This design was run with modified .lib files in place of the original ASAP7 PDK's. Gate delays, capacitances and power were changed (see the excerpt below), so these are not the results of the original ASAP7. The PDK's .lef, .gds and wire RC files are unchanged.

`src/rtl/ex_mem_if.sv`:
```
// Bundle of EX->MEM pipeline signals plus stall/flush control and madd/msub feedback.
// The slave modport is the pipeline register; the master modport is the EX/ctrl side.
interface ex_mem_if;
  logic [5:0]  stall;
  logic        flush;

  logic [4:0]  ex_waddr_reg_i;
  logic        ex_we_reg_i;
  logic [31:0] ex_wdata_i;
  logic        ex_whilo_i;
  logic [31:0] ex_hi_i;
  logic [31:0] ex_lo_i;
  logic [7:0]  ex_aluop_i;
  logic [31:0] ex_mem_addr_i;
  logic [31:0] ex_reg2_i;
  logic [63:0] ex_hilo_i;
  logic [1:0]  ex_cnt_i;

  logic [4:0]  mem_waddr_reg_o;
  logic        mem_we_reg_o;
  logic [31:0] mem_wdata_o;
  logic        mem_whilo_o;
  logic [31:0] mem_hi_o;
  logic [31:0] mem_lo_o;
  logic [7:0]  mem_aluop_o;
  logic [31:0] mem_mem_addr_o;
  logic [31:0] mem_reg2_o;
  logic [63:0] hilo_o;
  logic [1:0]  cnt_o;

  modport master (
    output stall, flush,
    output ex_waddr_reg_i, ex_we_reg_i, ex_wdata_i, ex_whilo_i, ex_hi_i, ex_lo_i,
    output ex_aluop_i, ex_mem_addr_i, ex_reg2_i, ex_hilo_i, ex_cnt_i,
    input  mem_waddr_reg_o, mem_we_reg_o, mem_wdata_o, mem_whilo_o, mem_hi_o, mem_lo_o,
    input  mem_aluop_o, mem_mem_addr_o, mem_reg2_o, hilo_o, cnt_o
  );

  modport slave (
    input  stall, flush,
    input  ex_waddr_reg_i, ex_we_reg_i, ex_wdata_i, ex_whilo_i, ex_hi_i, ex_lo_i,
    input  ex_aluop_i, ex_mem_addr_i, ex_reg2_i, ex_hilo_i, ex_cnt_i,
    output mem_waddr_reg_o, mem_we_reg_o, mem_wdata_o, mem_whilo_o, mem_hi_o, mem_lo_o,
    output mem_aluop_o, mem_mem_addr_o, mem_reg2_o, hilo_o, cnt_o
  );
endinterface

```
`src/rtl/ex_mem.sv`:
```
// EX/MEM pipeline register: advances, holds or bubbles the EX payload under stall/flush,
// and keeps the madd/msub partial product and cycle count while EX is stalled.
module ex_mem (
  input logic     clk,
  input logic     rst,
  ex_mem_if.slave bus
);

  typedef struct packed {
    logic [4:0]  waddr;
    logic        we;
    logic [31:0] wdata;
    logic        whilo;
    logic [31:0] hi;
    logic [31:0] lo;
    logic [7:0]  aluop;
    logic [31:0] mem_addr;
    logic [31:0] reg2;
  } payload_t;

  // All-zero is the NOP: no GPR write, no HI/LO write, EXE_NOP_OP.
  localparam payload_t Bubble = '0;

  payload_t    ex_payload;
  payload_t    payload_d, payload_q;
  logic [63:0] hilo_d, hilo_q;
  logic [1:0]  cnt_d, cnt_q;

  always_comb begin
    ex_payload = '{
      waddr:    bus.ex_waddr_reg_i,
      we:       bus.ex_we_reg_i,
      wdata:    bus.ex_wdata_i,
      whilo:    bus.ex_whilo_i,
      hi:       bus.ex_hi_i,
      lo:       bus.ex_lo_i,
      aluop:    bus.ex_aluop_i,
      mem_addr: bus.ex_mem_addr_i,
      reg2:     bus.ex_reg2_i
    };

    payload_d = payload_q;
    if (bus.flush) begin
      payload_d = Bubble;
    end else if (bus.stall[3] && !bus.stall[4]) begin
      // EX stalled but MEM moves on: hand MEM a NOP rather than a duplicate.
      payload_d = Bubble;
    end else if (!bus.stall[3]) begin
      payload_d = ex_payload;
    end

    // Feedback survives only while EX is stalled mid-madd/msub.
    hilo_d = '0;
    cnt_d  = '0;
    if (!bus.flush && bus.stall[3]) begin
      hilo_d = bus.ex_hilo_i;
      cnt_d  = bus.ex_cnt_i;
    end
  end

  always_ff @(posedge clk) begin
    if (rst) begin
      payload_q <= Bubble;
      hilo_q    <= '0;
      cnt_q     <= '0;
    end else begin
      payload_q <= payload_d;
      hilo_q    <= hilo_d;
      cnt_q     <= cnt_d;
    end
  end

  assign bus.mem_waddr_reg_o = payload_q.waddr;
  assign bus.mem_we_reg_o    = payload_q.we;
  assign bus.mem_wdata_o     = payload_q.wdata;
  assign bus.mem_whilo_o     = payload_q.whilo;
  assign bus.mem_hi_o        = payload_q.hi;
  assign bus.mem_lo_o        = payload_q.lo;
  assign bus.mem_aluop_o     = payload_q.aluop;
  assign bus.mem_mem_addr_o  = payload_q.mem_addr;
  assign bus.mem_reg2_o      = payload_q.reg2;
  assign bus.hilo_o          = hilo_q;
  assign bus.cnt_o           = cnt_q;

endmodule

```
`src/flat_wrapper.sv`:
```
// flat-port wrapper written by rule: the top's interface ports become plain ports
module ex_mem_flat 
  (clk, rst, bus_stall, bus_flush, bus_ex_waddr_reg_i, bus_ex_we_reg_i, bus_ex_wdata_i, bus_ex_whilo_i, bus_ex_hi_i, bus_ex_lo_i, bus_ex_aluop_i, bus_ex_mem_addr_i, bus_ex_reg2_i, bus_ex_hilo_i, bus_ex_cnt_i, bus_mem_waddr_reg_o, bus_mem_we_reg_o, bus_mem_wdata_o, bus_mem_whilo_o, bus_mem_hi_o, bus_mem_lo_o, bus_mem_aluop_o, bus_mem_mem_addr_o, bus_mem_reg2_o, bus_hilo_o, bus_cnt_o);
  ex_mem_if bus_i ();
  input logic clk;
  input logic rst;
  input wire logic [$bits(bus_i.stall)-1:0] bus_stall;
  input wire logic [$bits(bus_i.flush)-1:0] bus_flush;
  input wire logic [$bits(bus_i.ex_waddr_reg_i)-1:0] bus_ex_waddr_reg_i;
  input wire logic [$bits(bus_i.ex_we_reg_i)-1:0] bus_ex_we_reg_i;
  input wire logic [$bits(bus_i.ex_wdata_i)-1:0] bus_ex_wdata_i;
  input wire logic [$bits(bus_i.ex_whilo_i)-1:0] bus_ex_whilo_i;
  input wire logic [$bits(bus_i.ex_hi_i)-1:0] bus_ex_hi_i;
  input wire logic [$bits(bus_i.ex_lo_i)-1:0] bus_ex_lo_i;
  input wire logic [$bits(bus_i.ex_aluop_i)-1:0] bus_ex_aluop_i;
  input wire logic [$bits(bus_i.ex_mem_addr_i)-1:0] bus_ex_mem_addr_i;
  input wire logic [$bits(bus_i.ex_reg2_i)-1:0] bus_ex_reg2_i;
  input wire logic [$bits(bus_i.ex_hilo_i)-1:0] bus_ex_hilo_i;
  input wire logic [$bits(bus_i.ex_cnt_i)-1:0] bus_ex_cnt_i;
  output wire logic [$bits(bus_i.mem_waddr_reg_o)-1:0] bus_mem_waddr_reg_o;
  output wire logic [$bits(bus_i.mem_we_reg_o)-1:0] bus_mem_we_reg_o;
  output wire logic [$bits(bus_i.mem_wdata_o)-1:0] bus_mem_wdata_o;
  output wire logic [$bits(bus_i.mem_whilo_o)-1:0] bus_mem_whilo_o;
  output wire logic [$bits(bus_i.mem_hi_o)-1:0] bus_mem_hi_o;
  output wire logic [$bits(bus_i.mem_lo_o)-1:0] bus_mem_lo_o;
  output wire logic [$bits(bus_i.mem_aluop_o)-1:0] bus_mem_aluop_o;
  output wire logic [$bits(bus_i.mem_mem_addr_o)-1:0] bus_mem_mem_addr_o;
  output wire logic [$bits(bus_i.mem_reg2_o)-1:0] bus_mem_reg2_o;
  output wire logic [$bits(bus_i.hilo_o)-1:0] bus_hilo_o;
  output wire logic [$bits(bus_i.cnt_o)-1:0] bus_cnt_o;
  assign bus_i.stall = bus_stall;
  assign bus_i.flush = bus_flush;
  assign bus_i.ex_waddr_reg_i = bus_ex_waddr_reg_i;
  assign bus_i.ex_we_reg_i = bus_ex_we_reg_i;
  assign bus_i.ex_wdata_i = bus_ex_wdata_i;
  assign bus_i.ex_whilo_i = bus_ex_whilo_i;
  assign bus_i.ex_hi_i = bus_ex_hi_i;
  assign bus_i.ex_lo_i = bus_ex_lo_i;
  assign bus_i.ex_aluop_i = bus_ex_aluop_i;
  assign bus_i.ex_mem_addr_i = bus_ex_mem_addr_i;
  assign bus_i.ex_reg2_i = bus_ex_reg2_i;
  assign bus_i.ex_hilo_i = bus_ex_hilo_i;
  assign bus_i.ex_cnt_i = bus_ex_cnt_i;
  assign bus_mem_waddr_reg_o = bus_i.mem_waddr_reg_o;
  assign bus_mem_we_reg_o = bus_i.mem_we_reg_o;
  assign bus_mem_wdata_o = bus_i.mem_wdata_o;
  assign bus_mem_whilo_o = bus_i.mem_whilo_o;
  assign bus_mem_hi_o = bus_i.mem_hi_o;
  assign bus_mem_lo_o = bus_i.mem_lo_o;
  assign bus_mem_aluop_o = bus_i.mem_aluop_o;
  assign bus_mem_mem_addr_o = bus_i.mem_mem_addr_o;
  assign bus_mem_reg2_o = bus_i.mem_reg2_o;
  assign bus_hilo_o = bus_i.hilo_o;
  assign bus_cnt_o = bus_i.cnt_o;
  ex_mem u_core (.clk(clk), .rst(rst), .bus(bus_i));
endmodule
```
`config.mk`:
```
export PLATFORM = asap7
export DESIGN_NAME = ex_mem_flat
export DESIGN_NICKNAME = d
export VERILOG_FILES = /design/src/rtl/ex_mem_if.sv /design/src/rtl/ex_mem.sv /design/src/flat_wrapper.sv
export SDC_FILE = /design/constraint.sdc
export NUM_CORES = 1
export LEC_CHECK = 0
export ABC_CLOCK_PERIOD_IN_PS = 80
export BUFFER_PORTS_ARGS = -buffer_cell BUFx3_ASAP7_75t_R
export CORE_MARGIN = 1
export CORE_UTILIZATION = 32
export CORNER = TC
export CTS_CLUSTER_SIZE = 24
export DETAILED_ROUTE_END_ITERATION = 12
export HOLD_SLACK_MARGIN = 10.0
export PLACE_DENSITY = 0.6
export SYNTH_ARGS = -nofsm -noshare
export SYNTH_HDL_FRONTEND = slang
export SYNTH_SLANG_ARGS = --single-unit
export TC_NLDM_LIB_FILES = /design/modified/asap7sc7p5t_AO_RVT_TT_nldm_211120.lib /design/modified/asap7sc7p5t_INVBUF_RVT_TT_nldm_220122.lib /design/modified/asap7sc7p5t_OA_RVT_TT_nldm_211120.lib /design/modified/asap7sc7p5t_SIMPLE_RVT_TT_nldm_211120.lib /design/modified/asap7sc7p5t_SEQ_RVT_TT_nldm_220123.lib
```
`constraint.sdc`:
```
# times in ps, capacitances in fF
create_clock -name clk -period 80 [get_ports clk]
set_clock_uncertainty 5 [all_clocks]
set_input_delay 0 -clock clk [delete_from_list [all_inputs] [get_ports clk]]
set_output_delay 0 -clock clk [all_outputs]
set_load 5 [all_outputs]
```
`asap7_excerpts/config.mk`:
```
# From asap7/config.mk (excerpt)
# A value set with ?= is a default, which the design's own settings replace.
export DONT_USE_CELLS          = *x1p*_ASAP7* *xp*_ASAP7*
export DONT_USE_CELLS          += SDF* ICG*
export PLACE_DENSITY ?= 0.60
export MIN_ROUTING_LAYER       ?= M2
export MIN_CLK_ROUTING_LAYER   ?= M4
export MAX_ROUTING_LAYER       ?= M7
```
`asap7_excerpts/tech.lef`:
```
# From asap7/lef/asap7_tech_1x_201209.lef (excerpt)
LAYER M1
  TYPE ROUTING ;
  DIRECTION VERTICAL ;
  PITCH 0.036 ;
  WIDTH 0.018 ;
END M1
LAYER M2
  TYPE ROUTING ;
  DIRECTION HORIZONTAL ;
  WIDTH 0.018 ;
  PITCH 0.045 0.036 ;
END M2
LAYER M3
  TYPE ROUTING ;
  DIRECTION VERTICAL ;
  PITCH 0.036 ;
  WIDTH 0.018 ;
END M3
LAYER M4
  TYPE ROUTING ;
  DIRECTION HORIZONTAL ;
  PITCH 0.048 ;
  WIDTH 0.024 ;
END M4
LAYER M5
  TYPE ROUTING ;
  DIRECTION VERTICAL ;
  PITCH 0.048 ;
  WIDTH 0.024 ;
END M5
LAYER M6
  TYPE ROUTING ;
  DIRECTION HORIZONTAL ;
  PITCH 0.064 ;
  WIDTH 0.032 ;
END M6
LAYER M7
  TYPE ROUTING ;
  DIRECTION VERTICAL ;
  PITCH 0.064 ;
  WIDTH 0.032 ;
  TYPE ROUTING ;
  DIRECTION VERTICAL ;
END M7
# From asap7/lef/asap7sc7p5t_28_R_1x_220121a.lef (excerpt)
SITE asap7sc7p5t
  CLASS CORE ;
  SIZE 0.054 BY 0.270 ;
END asap7sc7p5t
```
`asap7_excerpts/setRC.tcl`:
```
# From asap7/setRC.tcl (excerpt)
# kohm/um and fF/um, for estimates until the routed wires are extracted.
set_layer_rc -layer M2 -resistance 4.62311E-02 -capacitance 1.84542E-01
set_layer_rc -layer M3 -resistance 3.63251E-02 -capacitance 1.53955E-01
set_layer_rc -layer M4 -resistance 2.03083E-02 -capacitance 1.89434E-01
set_layer_rc -layer M5 -resistance 1.93005E-02 -capacitance 1.71593E-01
set_layer_rc -layer M6 -resistance 1.18619E-02 -capacitance 1.76146E-01
set_layer_rc -layer M7 -resistance 1.25311E-02 -capacitance 1.47030E-01
set_wire_rc -signal -resistance 3.23151E-02 -capacitance 1.73323E-01
set_wire_rc -clock -resistance 5.13971E-02 -capacitance 1.44549E-01
```
`asap7_excerpts/modified/cells.lib`:
```
/* modified .lib: these are not the original PDK's values */
/* Excerpt of the modified library that the flow read. Cells: for some kinds of gate, the type with
   the most total area after synthesis (run 1). Some cells of the worst setup path after layout (run
   1) are included. Some of that path's arcs have their delay table, with only the index points near
   the path's slews and loads. Further tables are examples, with their first few index points only.
   Units and nominal conditions, the same in each file, are given once. Everything else is left out.
   */
/* /design/modified/asap7sc7p5t_INVBUF_RVT_TT_nldm_220122.lib (modified) */
library (asap7sc7p5t_INVBUF_RVT_TT_nldm_211120) {
  delay_model : table_lookup;
  capacitive_load_unit (1,ff);
  leakage_power_unit : "1pW";
  time_unit : "1ps";
  voltage_unit : "1V";
  nom_voltage : 0.7;
  lu_table_template (delay_template_7x7_x1) {
    variable_1 : input_net_transition;
    variable_2 : total_output_net_capacitance;
  }
  cell (BUFx2_ASAP7_75t_R) {
    area : 0.0729;
    leakage_power () {
      value : 155.526;
    }
    pin (Y) {
      direction : output;
      function : "A";
    }
    pin (A) {
      direction : input;
      capacitance : 0.571679;
    }
  }
  cell (BUFx3_ASAP7_75t_R) {
    area : 0.08748;
    pin (Y) {
      direction : output;
      function : "A";
      timing () {
        related_pin : "A";
        timing_sense : positive_unate;
        timing_type : combinational;
        cell_fall (delay_template_7x7_x1) {
          index_1 ("5, 10");
          index_2 ("1.44, 2.88, 5.76");
          values ( \
            "9.48452, 10.754, 12.8965", \
            "10.4498, 11.7228, 13.8645" \
          );
        }
      }
    }
    pin (A) {
      direction : input;
      capacitance : 0.673661;
    }
  }
  cell (BUFx6f_ASAP7_75t_R) {
    area : 0.1458;
    pin (Y) {
      direction : output;
      function : "A";
      timing () {
        related_pin : "A";
        timing_sense : positive_unate;
        timing_type : combinational;
        cell_fall (delay_template_7x7_x1) {
          index_1 ("5, 10, 20");
          index_2 ("2.88, 5.76, 11.52");
          values ( \
            "9.03781, 10.3195, 12.4625", \
            "10.0809, 11.3636, 13.5111", \
            "12.1184, 13.383, 15.5306" \
          );
        }
      }
    }
    pin (A) {
      direction : input;
      capacitance : 1.28707;
    }
  }
  cell (INVx1_ASAP7_75t_R) {
    area : 0.04374;
    leakage_power () {
      value : 30.1837;
    }
    pin (Y) {
      direction : output;
      function : "!A";
    }
    pin (A) {
      direction : input;
      capacitance : 0.595131;
    }
  }
  cell (INVx2_ASAP7_75t_R) {
    area : 0.05832;
    pin (Y) {
      direction : output;
      function : "!A";
      timing () {
        related_pin : "A";
        timing_sense : negative_unate;
        timing_type : combinational;
        cell_fall (delay_template_7x7_x1) {
          index_1 ("10, 20, 40");
          index_2 ("1.44, 2.88");
          values ( \
            "3.65487, 4.91969", \
            "4.79755, 6.4887", \
            "6.2999, 8.63735" \
          );
        }
      }
    }
    pin (A) {
      direction : input;
      capacitance : 1.1451;
    }
  }
}
/* /design/modified/asap7sc7p5t_OA_RVT_TT_nldm_211120.lib (modified) */
library (asap7sc7p5t_OA_RVT_TT_nldm_211120) {
  lu_table_template (delay_template_7x7_x1) {
    variable_1 : input_net_transition;
    variable_2 : total_output_net_capacitance;
  }
  power_lut_template (power_template_7x7_x1) {
    variable_1 : input_transition_time;
    variable_2 : total_output_net_capacitance;
  }
  cell (OA21x2_ASAP7_75t_R) {
    area : 0.10206;
    leakage_power () {
      value : 106.693;
    }
    pin (Y) {
      direction : output;
      function : "(A1 * B) + (A2 * B)";
      timing () {
        related_pin : "A1";
        timing_sense : positive_unate;
        timing_type : combinational;
        cell_rise (delay_template_7x7_x1) {
          index_1 ("5, 10, 20");
          index_2 ("1.44, 2.88, 5.76");
          values ( \
            "11.9899, 14.0862, 17.7248", \
            "12.8544, 14.9493, 18.5834", \
            "14.7361, 16.7992, 20.4396" \
          );
        }
      }
      internal_power () {
        related_pin : "B";
        when : "(!A1 * A2)";
        rise_power (power_template_7x7_x1) {
          index_1 ("5, 10, 20");
          index_2 ("1.44, 2.88, 5.76");
          values ( \
            "0.18193, 0.190722, 0.199641", \
            "0.178051, 0.186578, 0.195726", \
            "0.173668, 0.177616, 0.187551" \
          );
        }
      }
    }
    pin (A1) {
      direction : input;
      capacitance : 0.449294;
    }
    pin (A2) {
      direction : input;
      capacitance : 0.473762;
    }
    pin (B) {
      direction : input;
      capacitance : 0.46385;
    }
  }
}
/* /design/modified/asap7sc7p5t_SIMPLE_RVT_TT_nldm_211120.lib (modified) */
library (asap7sc7p5t_SIMPLE_RVT_TT_nldm_211120) {
  lu_table_template (delay_template_7x7_x1) {
    variable_1 : input_net_transition;
    variable_2 : total_output_net_capacitance;
  }
  power_lut_template (power_template_7x7_x1) {
    variable_1 : input_transition_time;
    variable_2 : total_output_net_capacitance;
  }
  cell (AND3x1_ASAP7_75t_R) {
    area : 0.08748;
    leakage_power () {
      value : 120.912;
    }
    pin (Y) {
      direction : output;
      function : "(A * B * C)";
      timing () {
        related_pin : "A";
        timing_sense : positive_unate;
        timing_type : combinational;
        cell_rise (delay_template_7x7_x1) {
          index_1 ("5, 10");
          index_2 ("0.72, 1.44");
          values ( \
            "13.799, 16.1819", \
            "14.6154, 17.0281" \
          );
        }
      }
      internal_power () {
        related_pin : "C";
        rise_power (power_template_7x7_x1) {
          index_1 ("5, 10");
          index_2 ("0.72, 1.44, 2.88");
          values ( \
            "0.109611, 0.114392, 0.119531", \
            "0.106006, 0.110569, 0.115738" \
          );
        }
      }
    }
    pin (A) {
      direction : input;
      capacitance : 0.524882;
    }
    pin (B) {
      direction : input;
      capacitance : 0.492183;
    }
    pin (C) {
      direction : input;
      capacitance : 0.491538;
    }
  }
  cell (NOR2x2_ASAP7_75t_R) {
    area : 0.1458;
    leakage_power () {
      value : 113.247;
    }
    pin (Y) {
      direction : output;
      function : "(!A * !B)";
      timing () {
        related_pin : "A";
        timing_sense : negative_unate;
        timing_type : combinational;
        cell_rise (delay_template_7x7_x1) {
          index_1 ("5, 10");
          index_2 ("1.44, 2.88");
          values ( \
            "8.10527, 10.5912", \
            "9.40143, 11.9034" \
          );
        }
      }
    }
    pin (A) {
      direction : input;
      capacitance : 1.4674;
    }
    pin (B) {
      direction : input;
      capacitance : 1.55863;
    }
  }
}
/* /design/modified/asap7sc7p5t_SEQ_RVT_TT_nldm_220123.lib (modified) */
library (asap7sc7p5t_SEQ_RVT_TT_nldm_220123) {
  lu_table_template (delay_template_7x7) {
    variable_1 : input_net_transition;
    variable_2 : total_output_net_capacitance;
  }
  power_lut_template (passive_power_template_7x1) {
    variable_1 : input_transition_time;
  }
  cell (DFFHQNx1_ASAP7_75t_R) {
    area : 0.2916;
    leakage_power () {
      value : 238.926;
    }
    pin (QN) {
      direction : output;
      function : "IQN";
      timing () {
        related_pin : "CLK";
        timing_sense : non_unate;
        timing_type : rising_edge;
        cell_rise (delay_template_7x7) {
          index_1 ("5, 10");
          index_2 ("0.72, 1.44");
          values ( \
            "36.5708, 40.3716", \
            "37.9168, 41.722" \
          );
        }
      }
    }
    pin (CLK) {
      direction : input;
      capacitance : 0.337063;
      internal_power () {
        when : "(!D * !QN)";
        fall_power (passive_power_template_7x1) {
          index_1 ("5, 10");
          values ( \
            "0.510715, 0.50766" \
          );
        }
      }
    }
    pin (D) {
      direction : input;
      capacitance : 0.396764;
    }
    ff (IQN,IQNN) {
      clocked_on : "CLK";
      next_state : "!D";
    }
  }
}
```
(results with the modified .lib)
# Yosys cells after proc, flatten, opt, wreduce, memory -nomap -nowiden
# Index checks and enable logic that the tools add are counted.
[totals] ramBits=0 register_bits=241 latch_bits=0 input_bits=250 output_inout_bits=241 memories=0 mem_bits_ro=0
[classes] n_reduce_logical=6 n_div=0 n_lt_le_gt_ge=0 multipliers=0 eq_ne=0 n_mux=0 add_sub_neg=0 bitwise=1 shift=0
[ops] cell="3-bit OR reduction" n=1
[ops] cell="1-bit logical AND" n=2
[ops] cell="1-bit zero test" n=2
[ops] cell="2-bit OR reduction" n=1
[ops] cell="1-bit NOT" n=1

# Depth between registers and ports, before layout
# Gate-level depths: netlist (run 1).
[logic_depth] ltp_word=4 depth_mapped=6 mapped_depth_nobuf=3

# Worst setup path after synthesis (run 1)
# Ideal clock, no wire load.
[synth_path] path_type="flip-flop to flip-flop" start="register u_core.bus.mem_wdata_o[10] (netlist name)" end="register u_core.payload_q (netlist bit u_core.bus.mem_wdata_o[10])" arrival_ps=74.8 setup_time_ps=8.0 stages_incl_launch_ff=4 n_path_buf=0 period_less_slack_ps=87.8 slack_ps=-7.8 cell_sequence="DFFHQNx1 INVx1 AND3x1 OA21x2"
[synth_rtl] item="end signal, assigned" line_no="ex_mem.sv:63" source="payload_q <= Bubble;"
[synth_rtl] item="end signal, assigned" line_no="ex_mem.sv:67" source="payload_q <= payload_d;"
[synth_rtl] item="end, declared" line_no="ex_mem.sv:25" source="payload_t payload_d, payload_q;"

# Worst setup path in the final report (run 1)
[layout_path] start="register u_core.payload_q (netlist bit u_core.bus.mem_lo_o[0])" end="output bus_mem_lo_o[0]"
[layout_rtl] item="end, declared" line_no="flat_wrapper.sv:25" source="output wire logic [$bits(bus_i.mem_lo_o)-1:0] bus_mem_lo_o;"
# No word-level cell between the ends.

# Use of the excerpt's cells after synthesis (run 1)
[synth_cells_by_type] cell_type="DFFHQNx1" n=241 total_area_um2=70.276
[synth_cells_by_type] cell_type="AND3x1" n=241 total_area_um2=21.083
[synth_cells_by_type] cell_type="OA21x2" n=175 total_area_um2=17.860
[synth_cells_by_type] cell_type="INVx1" n=241 total_area_um2=10.541
[synth_cells_by_type] cell_type="BUFx2" n=54 total_area_um2=3.937
[synth_cells_by_type] cell_type="BUFx6f" n=13 total_area_um2=1.895
[synth_cells_by_type] cell_type="BUFx3" n=15 total_area_um2=1.312
[synth_cells_by_type] cell_type="NOR2x2" n=1 total_area_um2=0.146
[synth_cells_by_type] cell_type="other types (5)" n=185 total_area_um2=18.210
[synth_cells_by_type] cell_type="total" n=1166 total_area_um2=145.261

# Worst setup path after layout (run 1), arc by arc
# Loads are pin plus wire capacitance. Wire resistance can move a delay away from a plain table lookup.
[layout_path_start] path_type="flip-flop to output port" launch_clk_at_ps=47.2
[layout_arcs] cell_type="DFFHQNx1" pins="CLK to QN" edges="rise to rise" wire_delay_in_ps=0.0 input_slew_ps=9.7 fanout=1 load_fF=1.41 cell_delay_ps=41.4 t_out_ps=88.6
[layout_arcs] cell_type="INVx2" pins="A to Y" edges="rise to fall" wire_delay_in_ps=0.1 input_slew_ps=19.0 fanout=2 load_fF=1.40 cell_delay_ps=4.6 t_out_ps=93.3
[layout_arcs] cell_type="BUFx3" pins="A to Y" edges="fall to fall" wire_delay_in_ps=0.1 input_slew_ps=4.8 fanout=1 load_fF=1.72 cell_delay_ps=9.6 t_out_ps=103.0
[layout_arcs] cell_type="BUFx6f" pins="A to Y" edges="fall to fall" wire_delay_in_ps=0.3 input_slew_ps=5.1 fanout=1 load_fF=5.90 cell_delay_ps=9.9 t_out_ps=113.2
[layout_path_end] arrival_ps=114.2 required_ps=75.0 slack_ps=-39.2

(results with the modified .lib)
==> results of run 1 <==
-- flip-flops by register name, indices dropped and copies added (netlist names) --
name	count
u_core.bus.hilo_o	64
u_core.bus.mem_hi_o	32
u_core.bus.mem_lo_o	32
u_core.bus.mem_mem_addr_o	32
u_core.bus.mem_reg2_o	32
u_core.bus.mem_wdata_o	32
u_core.bus.mem_aluop_o	8
u_core.bus.mem_waddr_reg_o	5
u_core.bus.cnt_o	2
u_core.bus.mem_we_reg_o	1
u_core.bus.mem_whilo_o	1
-- critical path, stage by stage, from the launching register on --
cell and delay [ps]:
DFFHQNx1 41, INVx2 5, BUFx3 10, BUFx6f 10
-- cells by family (layout without fill, tap and decap cells) --
family / count (synthesis) / after routing / share of synthesized area [%]
DFF: 241 / 241 / 48.4
buffers and inverters: 333 / 1700 / 13.4
AOI/OAI and AO/OA: 175 / 175 / 12.3
and+or+nand+nor: 417 / 417 / 26.0
-- synthesized netlist by cell type --
master      n  share of area, %
INVx1     241               7.3
AND2x4     20               2.0
BUFx6f     13               1.3
DFFHQNx1  241                48
AND2x2    155               9.3
BUFx12f     4              0.72
BUFx4f      5              0.40
BUFx2      54               2.7
OA21x2    175                12
AND3x1    241                15
INVx5       1             0.070
BUFx3      15              0.90
NOR2x2      1              0.10
-- per-stage QoR --
step	hold slack, ps	power, mW	std cells
after detailed placement	3.06	4.76	1815
after CTS	-33.6	7.60	2218
after global placement	2.90	4.76	1815
final	-15.7	8.01	2689
after global routing	-18.4	8.20	2689
after floorplan	-5.58	4.21	1166
-- timing repair --
item / 4_1_cts / 5_1_grt
endpoints found under the setup margin: 416 / 416
gates cloned: 0 / 0
gates resized for setup: 355 / 5
hold buffers: 372 / 451
setup buffers: 10 / 24
pin swaps: 0 / 16
hold endpoints to repair: 241 / 241
-- layer usage --
metal	global-route usage, %	vias to the layer above	wire [um]
M1	-	6308	-
M6	0	0	0
M2	20.7	8133	1800
M7	0	-	0
M4	5.05	273	713
M5	3.05	0	256
M3	18.9	1165	2610
-- area by class of cell --
| class | instances | area share (%) |
|---|---|---|
| Inverter | 242 | 4.80 |
| Tap cell | 156 | 1.65 |
| Timing Repair Buffer | 1437 | 45.9 |
| Clock inverter | 2 | 0.0583 |
| Multi-Input combinational cell | 592 | 20.2 |
| Sequential cell | 241 | 25.6 |
| Clock buffer | 19 | 1.81 |
-- power breakdown --
group / switching [mW] / leakage, nW / internal, mW
clock network: 1.06 / 8.87 / 1.40
logic: 0.811 / 280 / 1.37
registers: 0.0455 / 55.5 / 3.33
-- worst max path at each step --
stage                                 endpoint  slack, ps  cells past startpoint                        from
floorplan           u_core.bus.mem_wdata_o[10]         -4                      3  u_core.bus.mem_wdata_o[10]
global placement         u_core.bus.hilo_o[46]         -9                      4                   bus_flush
detailed placement     u_core.bus.mem_lo_o[18]        -10                      5                bus_stall[3]
CTS                            bus_mem_lo_o[0]        -42                      3      u_core.bus.mem_lo_o[0]
global route                   bus_mem_lo_o[0]        -45                      3      u_core.bus.mem_lo_o[0]
finish                         bus_mem_lo_o[0]        -39                      3      u_core.bus.mem_lo_o[0]
==> flow_summary.json, run 1 <==
{
  "stdcell_area_um2": 275,
  "path_class": "reg2out",
  "vias": 15879,
  "p_per_area_nw_per_um2": 29100,
  "worstHoldPathCells": 5,
  "seqCellArea_um2": 70.3,
  "maxSlewViolCount": 0,
  "die-area_um2": 543,
  "dp_hpwl_um": 3170,
  "ys_types": 13,
  "seq_area_frac_synth_pct": 48.4,
  "nets": 2778,
  "multi_input_area_um2": 55.6,
  "slew_headroom_pct": 79.4,
  "rows": 78,
  "critical_path_required_ps": 75,
  "worst_slack_ps": -39.2,
  "clk_pin_slew_ps": 10,
  "min_to": "u_core.bus.hilo_o[26]",
  "clock_sinks": 241,
  "cts_buffers": 14,
  "fmax_mhz": 8390,
  "setup-tns-final_ps": -7641,
  "dr.pass1.iters": 4,
  "vdd_drop_max_mv": 29.5,
  "placed_cell_area_um2": 196,
  "hold_ws_ps": -15.7,
  "wl_per_cell_um": 2.00,
  "hold_path.startpoint": "bus_ex_hilo_i[26]",
  "endpoint_kind": "primary output",
  "diodes": 0,
  "hold_violations": 208,
  "synthCells": 1166,
  "final_cell_mix": "BUFx2, BUFx3, AND3x1, DFFHQNx1, BUFx6f",
  "antenna_left": 0,
  "drc_errors": 0,
  "drv_cap": 0,
  "dieHeight_um": 23.3,
  "reg2reg_to": "u_core.bus.mem_reg2_o[23]",
  "cts_tree": "done",
  "r2r.worst_path.cells": 4,
  "finalCritPeriodShare_pct": 149,
  "place_congestion": 0.546,
  "rsz0062_at_grt": "true",
  "clkLatencyLatePin_ps": 46,
  "grt_pass1_vias": 12861,
  "dieWidth_um": 23.3,
  "grt_pass1_wl_um": 6770,
  "grt_max_degree": 37,
  "leakage_nw": 345,
  "io_pins": 491,
  "track_usage_pct": 9.70,
  "wl_um": 5370,
  "grt_overflow_total": 0,
  "initial_core_util_pct": 32.4,
  "start_kind": "flop",
  "crit_fanout": 2,
  "root_buffer": "BUFx8",
  "avgSynthCellArea_um2": 0.125,
  "failed_checks": "hold timing, setup timing",
  "final_core_util_pct": 61.4,
  "yosysWarnings": 1,
  "r2r-start": "u_core.bus.mem_reg2_o[23]",
  "r2r_setup_slack_ps": -16,
  "status": "complete, but fails checks",
  "fill_cells": 1791,
  "synth_seq_cells": 241,
  "port_buffers": 486,
  "place_ws_ps": -10.2,
  "final_layout_size_suffix_gt1_share_pct": 78.4,
  "synth_area_um2": 145,
  "clockBufferDepth": 3,
  "viasPerCell": 5.91,
  "layout_commonest_cell": "BUFx2",
  "h-tree-depth": 1,
  "setup_viol": 448,
  "fin_crit_ps": 119,
  "drt_iter0_markers": 250,
  "area_growth_pct": 89.2,
  "synth_nets": 1416,
  "tightest_slew_ps": 65.9,
  "critPathArrivalTime_ps": 114,
  "coreArea_um2": 448,
  "hold_class": "in2reg"
}
Power figures use the tool's default switching activity.
==> run 2, diff against run 1 <==
SETUP_SLACK_MARGIN = 20.0   (was not set)
SKIP_CTS_REPAIR_TIMING = 1   (was not set)
(results with the modified .lib)
==> flow_summary.json, run 2 (same netlist as run 1, synthesis figures left out) <==
{
  "grt_overflow_total": 0,
  "die-area_um2": 543,
  "crit_fanout": 2,
  "cts_tree": "done",
  "p_per_area_nw_per_um2": 31300,
  "intPower_mw": 5.81,
  "grt_pass1_vias": 10858,
  "h-tree-depth": 1,
  "layout_commonest_cell": "BUFx3",
  "track_usage_pct": 8.59,
  "dp_hpwl_um": 3150,
  "critical_path_required_ps": 75,
  "tightest_slew_ps": 54.4,
  "cts_buffers": 14,
  "switchingPower_mw": 1.76,
  "area_growth_pct": 66.5,
  "path_class": "reg2out",
  "critPathArrivalTime_ps": 113,
  "final_layout_size_suffix_gt1_share_pct": 73.7,
  "worst_slack_ps": -37.9,
  "clockBufferDepth": 3,
  "failed_checks": "hold timing, setup timing",
  "grt_pass1_wl_um": 5960,
  "coreArea_um2": 448,
  "seqPwrFrac_pct": 44.5,
  "placed_cell_area_um2": 198,
  "vias": 13177,
  "diodes": 0,
  "maxSlewViolCount": 0,
  "dieHeight_um": 23.3,
  "p_clk_share_pct": 31.8,
  "clk_pin_slew_ps": 13,
  "initial_core_util_pct": 32.4,
  "dr.pass1.iters": 4,
  "final_cell_mix": "BUFx3, BUFx2, AND3x1, DFFHQNx1, BUFx6f",
  "wl_per_cell_um": 1.99,
  "drv_cap": 0,
  "wl_um": 4440,
  "drt_iter0_markers": 232,
  "status": "complete, but fails checks",
  "io_pins": 491,
  "place_ws_ps": -13.5,
  "placed_cells": 1825,
  "setup-tns-final_ps": -7334,
  "p_total_mw": 7.57,
  "port_buffers": 486,
  "final_cells": 2236,
  "m4_usage_pct": 5.44,
  "largest_reg_flops": 64,
  "root_buffer": "BUFx8",
  "rsz0062_at_grt": "true",
  "switching_share_pct": 23.3,
  "hold_violations": 240,
  "place_congestion": 0.551,
  "p_comb_share_pct": 23.6,
  "dieWidth_um": 23.3,
  "final_core_util_pct": 54.0,
  "start_kind": "flop",
  "grt_use_m3_pct": 15.3,
  "clkLatencyLatePin_ps": 45,
  "hold_ws_ps": -32.4,
  "fin_crit_ps": 118,
  "viasPerCell": 5.89,
  "fill_cells": 2056,
  "rows": 78,
  "drc_errors": 0,
  "clock_sinks": 241,
  "antenna_left": 0,
  "nets": 2326,
  "fmax_mhz": 8480,
  "finalCritPeriodShare_pct": 147,
  "slew_headroom_pct": 83.0,
  "leakage_nw": 302,
  "endpoint_kind": "primary output",
  "stdcell_area_um2": 242,
  "grtUsagem2_pct": 19.2,
  "vdd_drop_max_mv": 22.3,
  "hold_class": "in2reg",
  "setup_viol": 416,
  "globalRoute.busiestLayer": "M2",
  "grt_max_degree": 40
}
## run 2: cell count changes in the layout (fill, tap and decap cells not counted), sizes merged
cell  delta
BUF    -452
INV      -1
## run 2: layer usage
| layer | up-vias | wire, um | part of all wire (%) |
|---|---|---|---|
| M1 | 5403 | - | - |
| M2 | 6693 | 1610 | 36 |
| M3 | 833 | 2010 | 45 |
| M4 | 248 | 598 | 13 |
| M5 | 0 | 230 | 5.2 |
| M6 | 0 | 0 | 0 |
| M7 | - | 0 | 0 |
## run 2: cell type report
class / instances / area, um2 / area share, %
clock inverters: 1 / 0.146 / 0.0603
clock buffers: 19 / 4.93 / 2.04
multi-input cells: 592 / 55.6 / 23.0
flip-flops and latches: 241 / 70.3 / 29.1
repair buffers: 985 / 93.2 / 38.5
inverters: 242 / 13.2 / 5.46
well taps: 156 / 4.55 / 1.88
## run 2: power groups by stage
stage / combinational, mW / clock [mW] / sequential [mW]
detailed placement: 1.34 / 0 / 3.43
CTS: 1.35 / 2.45 / 3.38
floorplan: 0.794 / 0 / 3.43
global route: 1.86 / 2.55 / 3.37
finish: 1.79 / 2.41 / 3.37
global placement: 1.34 / 0 / 3.43
## run 2: path summary, 6_finish.rpt
path | endpoint | startpoint | cells past startpoint | slack [ps]
setup / recovery | bus_mem_hi_o[1] | u_core.bus.mem_hi_o[1] | 3 | -38
hold / removal | u_core.bus.mem_reg2_o[6] | bus_ex_reg2_i[6] | 3 | -32
setup reg to reg | u_core.bus.mem_wdata_o[13] | u_core.bus.mem_wdata_o[13] | 4 | -12
hold reg to reg | u_core.bus.mem_wdata_o[30] | u_core.bus.mem_wdata_o[30] | 3 | 46
## run 2: worst max-delay path, stage by stage (launching register included)
cell and delay, ps:
DFFHQNx1 42, INVx2 5, BUFx3 10, BUFx6f 10
==> run 3, diff against run 2 <==
SKIP_CTS_REPAIR_TIMING = not set   (was 1)
SKIP_LAST_GASP = 1   (was not set)
(results with the modified .lib)
==> flow_summary.json, run 3 (same netlist as run 1, synthesis figures left out) <==
{
  "endpoint_kind": "primary output",
  "viasPerCell": 5.93,
  "dp_hpwl_um": 3150,
  "wl_per_cell_um": 2.05,
  "io_pins": 491,
  "nets": 2788,
  "dieHeight_um": 23.3,
  "critPathArrivalTime_ps": 116,
  "maxSlewViolCount": 0,
  "wl_m4_um": 739,
  "fin_crit_ps": 121,
  "root_buffer": "BUFx8",
  "place_ws_ps": -13.5,
  "grt_pass1_wl_um": 6860,
  "rows": 78,
  "drv_cap": 0,
  "leakage_nw": 344,
  "coreArea_um2": 448,
  "clkLatencyLatePin_ps": 46,
  "critical_path_required_ps": 75,
  "grt_max_degree": 40,
  "dieWidth_um": 23.3,
  "h-tree-depth": 1,
  "vdd_drop_max_mv": 29.1,
  "p_total_mw": 8.00,
  "dr.pass1.iters": 4,
  "worst_slack_ps": -41.3,
  "cts_tree": "done",
  "final_layout_size_suffix_gt1_share_pct": 78.4,
  "crit_fanout": 2,
  "clk_pin_slew_ps": 17,
  "vias": 15997,
  "place_congestion": 0.551,
  "tightest_slew_ps": 51.8,
  "layout_commonest_cell": "BUFx2",
  "slew_headroom_pct": 83.8,
  "start_kind": "flop",
  "final_cell_mix": "BUFx2, BUFx3, AND3x1, DFFHQNx1, BUFx6f",
  "largest_reg_flops": 64,
  "p_per_area_nw_per_um2": 29000,
  "fmax_mhz": 8250,
  "finalCritPeriodShare_pct": 152,
  "die-area_um2": 543,
  "clock_sinks": 241,
  "status": "complete, but fails checks",
  "area_growth_pct": 89.7,
  "setup_viol": 416,
  "rsz0062_at_grt": "true",
  "path_class": "reg2out",
  "drt_iter0_markers": 236,
  "diodes": 0,
  "wl_um": 5530,
  "fill_cells": 1792,
  "failed_checks": "hold timing, setup timing",
  "hold_violations": 223,
  "antenna_left": 0,
  "cts_buffers": 14,
  "drc_errors": 0,
  "wl_m3_um": 2650,
  "grt_overflow_total": 0,
  "port_buffers": 486,
  "hold_ws_ps": -19.3,
  "clockBufferDepth": 3,
  "initial_core_util_pct": 32.4,
  "wl_m2_um": 1850,
  "hold_class": "in2reg",
  "grt_pass1_vias": 13180,
  "track_usage_pct": 9.79
}
-- run 3: path summary, 6_finish.rpt --
check / startpoint / endpoint / slack (ps) / cells after the start
setup / recovery: u_core.bus.mem_waddr_reg_o[4] / bus_mem_waddr_reg_o[4] / -41 / 3
hold reg to reg: u_core.bus.mem_lo_o[15] / u_core.bus.mem_lo_o[15] / 47 / 3
hold / removal: bus_ex_hilo_i[22] / u_core.bus.hilo_o[22] / -19 / 5
setup reg to reg: u_core.bus.mem_reg2_o[3] / u_core.bus.mem_reg2_o[3] / -21 / 5
-- run 3: area by class of cell --
type / instances / area (um2) / area share, %
Clock buffer: 19 / 4.93 / 1.79
Clock inverter: 1 / 0.146 / 0.0529
Inverter: 242 / 13.2 / 4.79
Multi-Input combinational cell: 592 / 55.6 / 20.2
Sequential cell: 241 / 70.3 / 25.5
Tap cell: 156 / 4.55 / 1.65
Timing Repair Buffer: 1447 / 127 / 46.1
-- run 3: what timing repair did --
action	CTS	global route
setup buffers	13	15
hold buffers	374	451
endpoints found under the hold margin	241	241
pin swaps	0	13
gates resized for setup	350	1
setup endpoints to repair	416	416
-- run 3: routing by layer --
metal | share of wire, % | global-route usage [%]
M5 | 5.2 | 2.49
M4 | 13 | 5.17
M6 | 0 | 0
M2 | 33 | 20.9
M3 | 48 | 19.4
M7 | 0 | 0
-- run 3: through the flow --
step | cells | TNS [ps] | utilization, % | cell area [um2]
detailed placement | 1825 | -1513 | 44.1 | 198
global route | 2698 | -9193 | 61.5 | 276
finish | 2698 | -7812 | 61.5 | 276
CTS | 2232 | -7784 | 53.9 | 241
floorplan | 1166 | -704 | - | 148
global placement | 1825 | -1406 | 44.1 | 198
-- run 3: worst max-delay path: stages, from the launching register on --
cell,delay [ps]
DFFHQNx1,42
INVx2,5
BUFx3,10
BUFx6f,10
-- run 3: power breakdown --
part	internal [mW]	total, mW	switching (mW)
Clock	1.38	2.43	1.04
Sequential	3.33	3.37	0.0468
Combinational	1.38	2.20	0.822
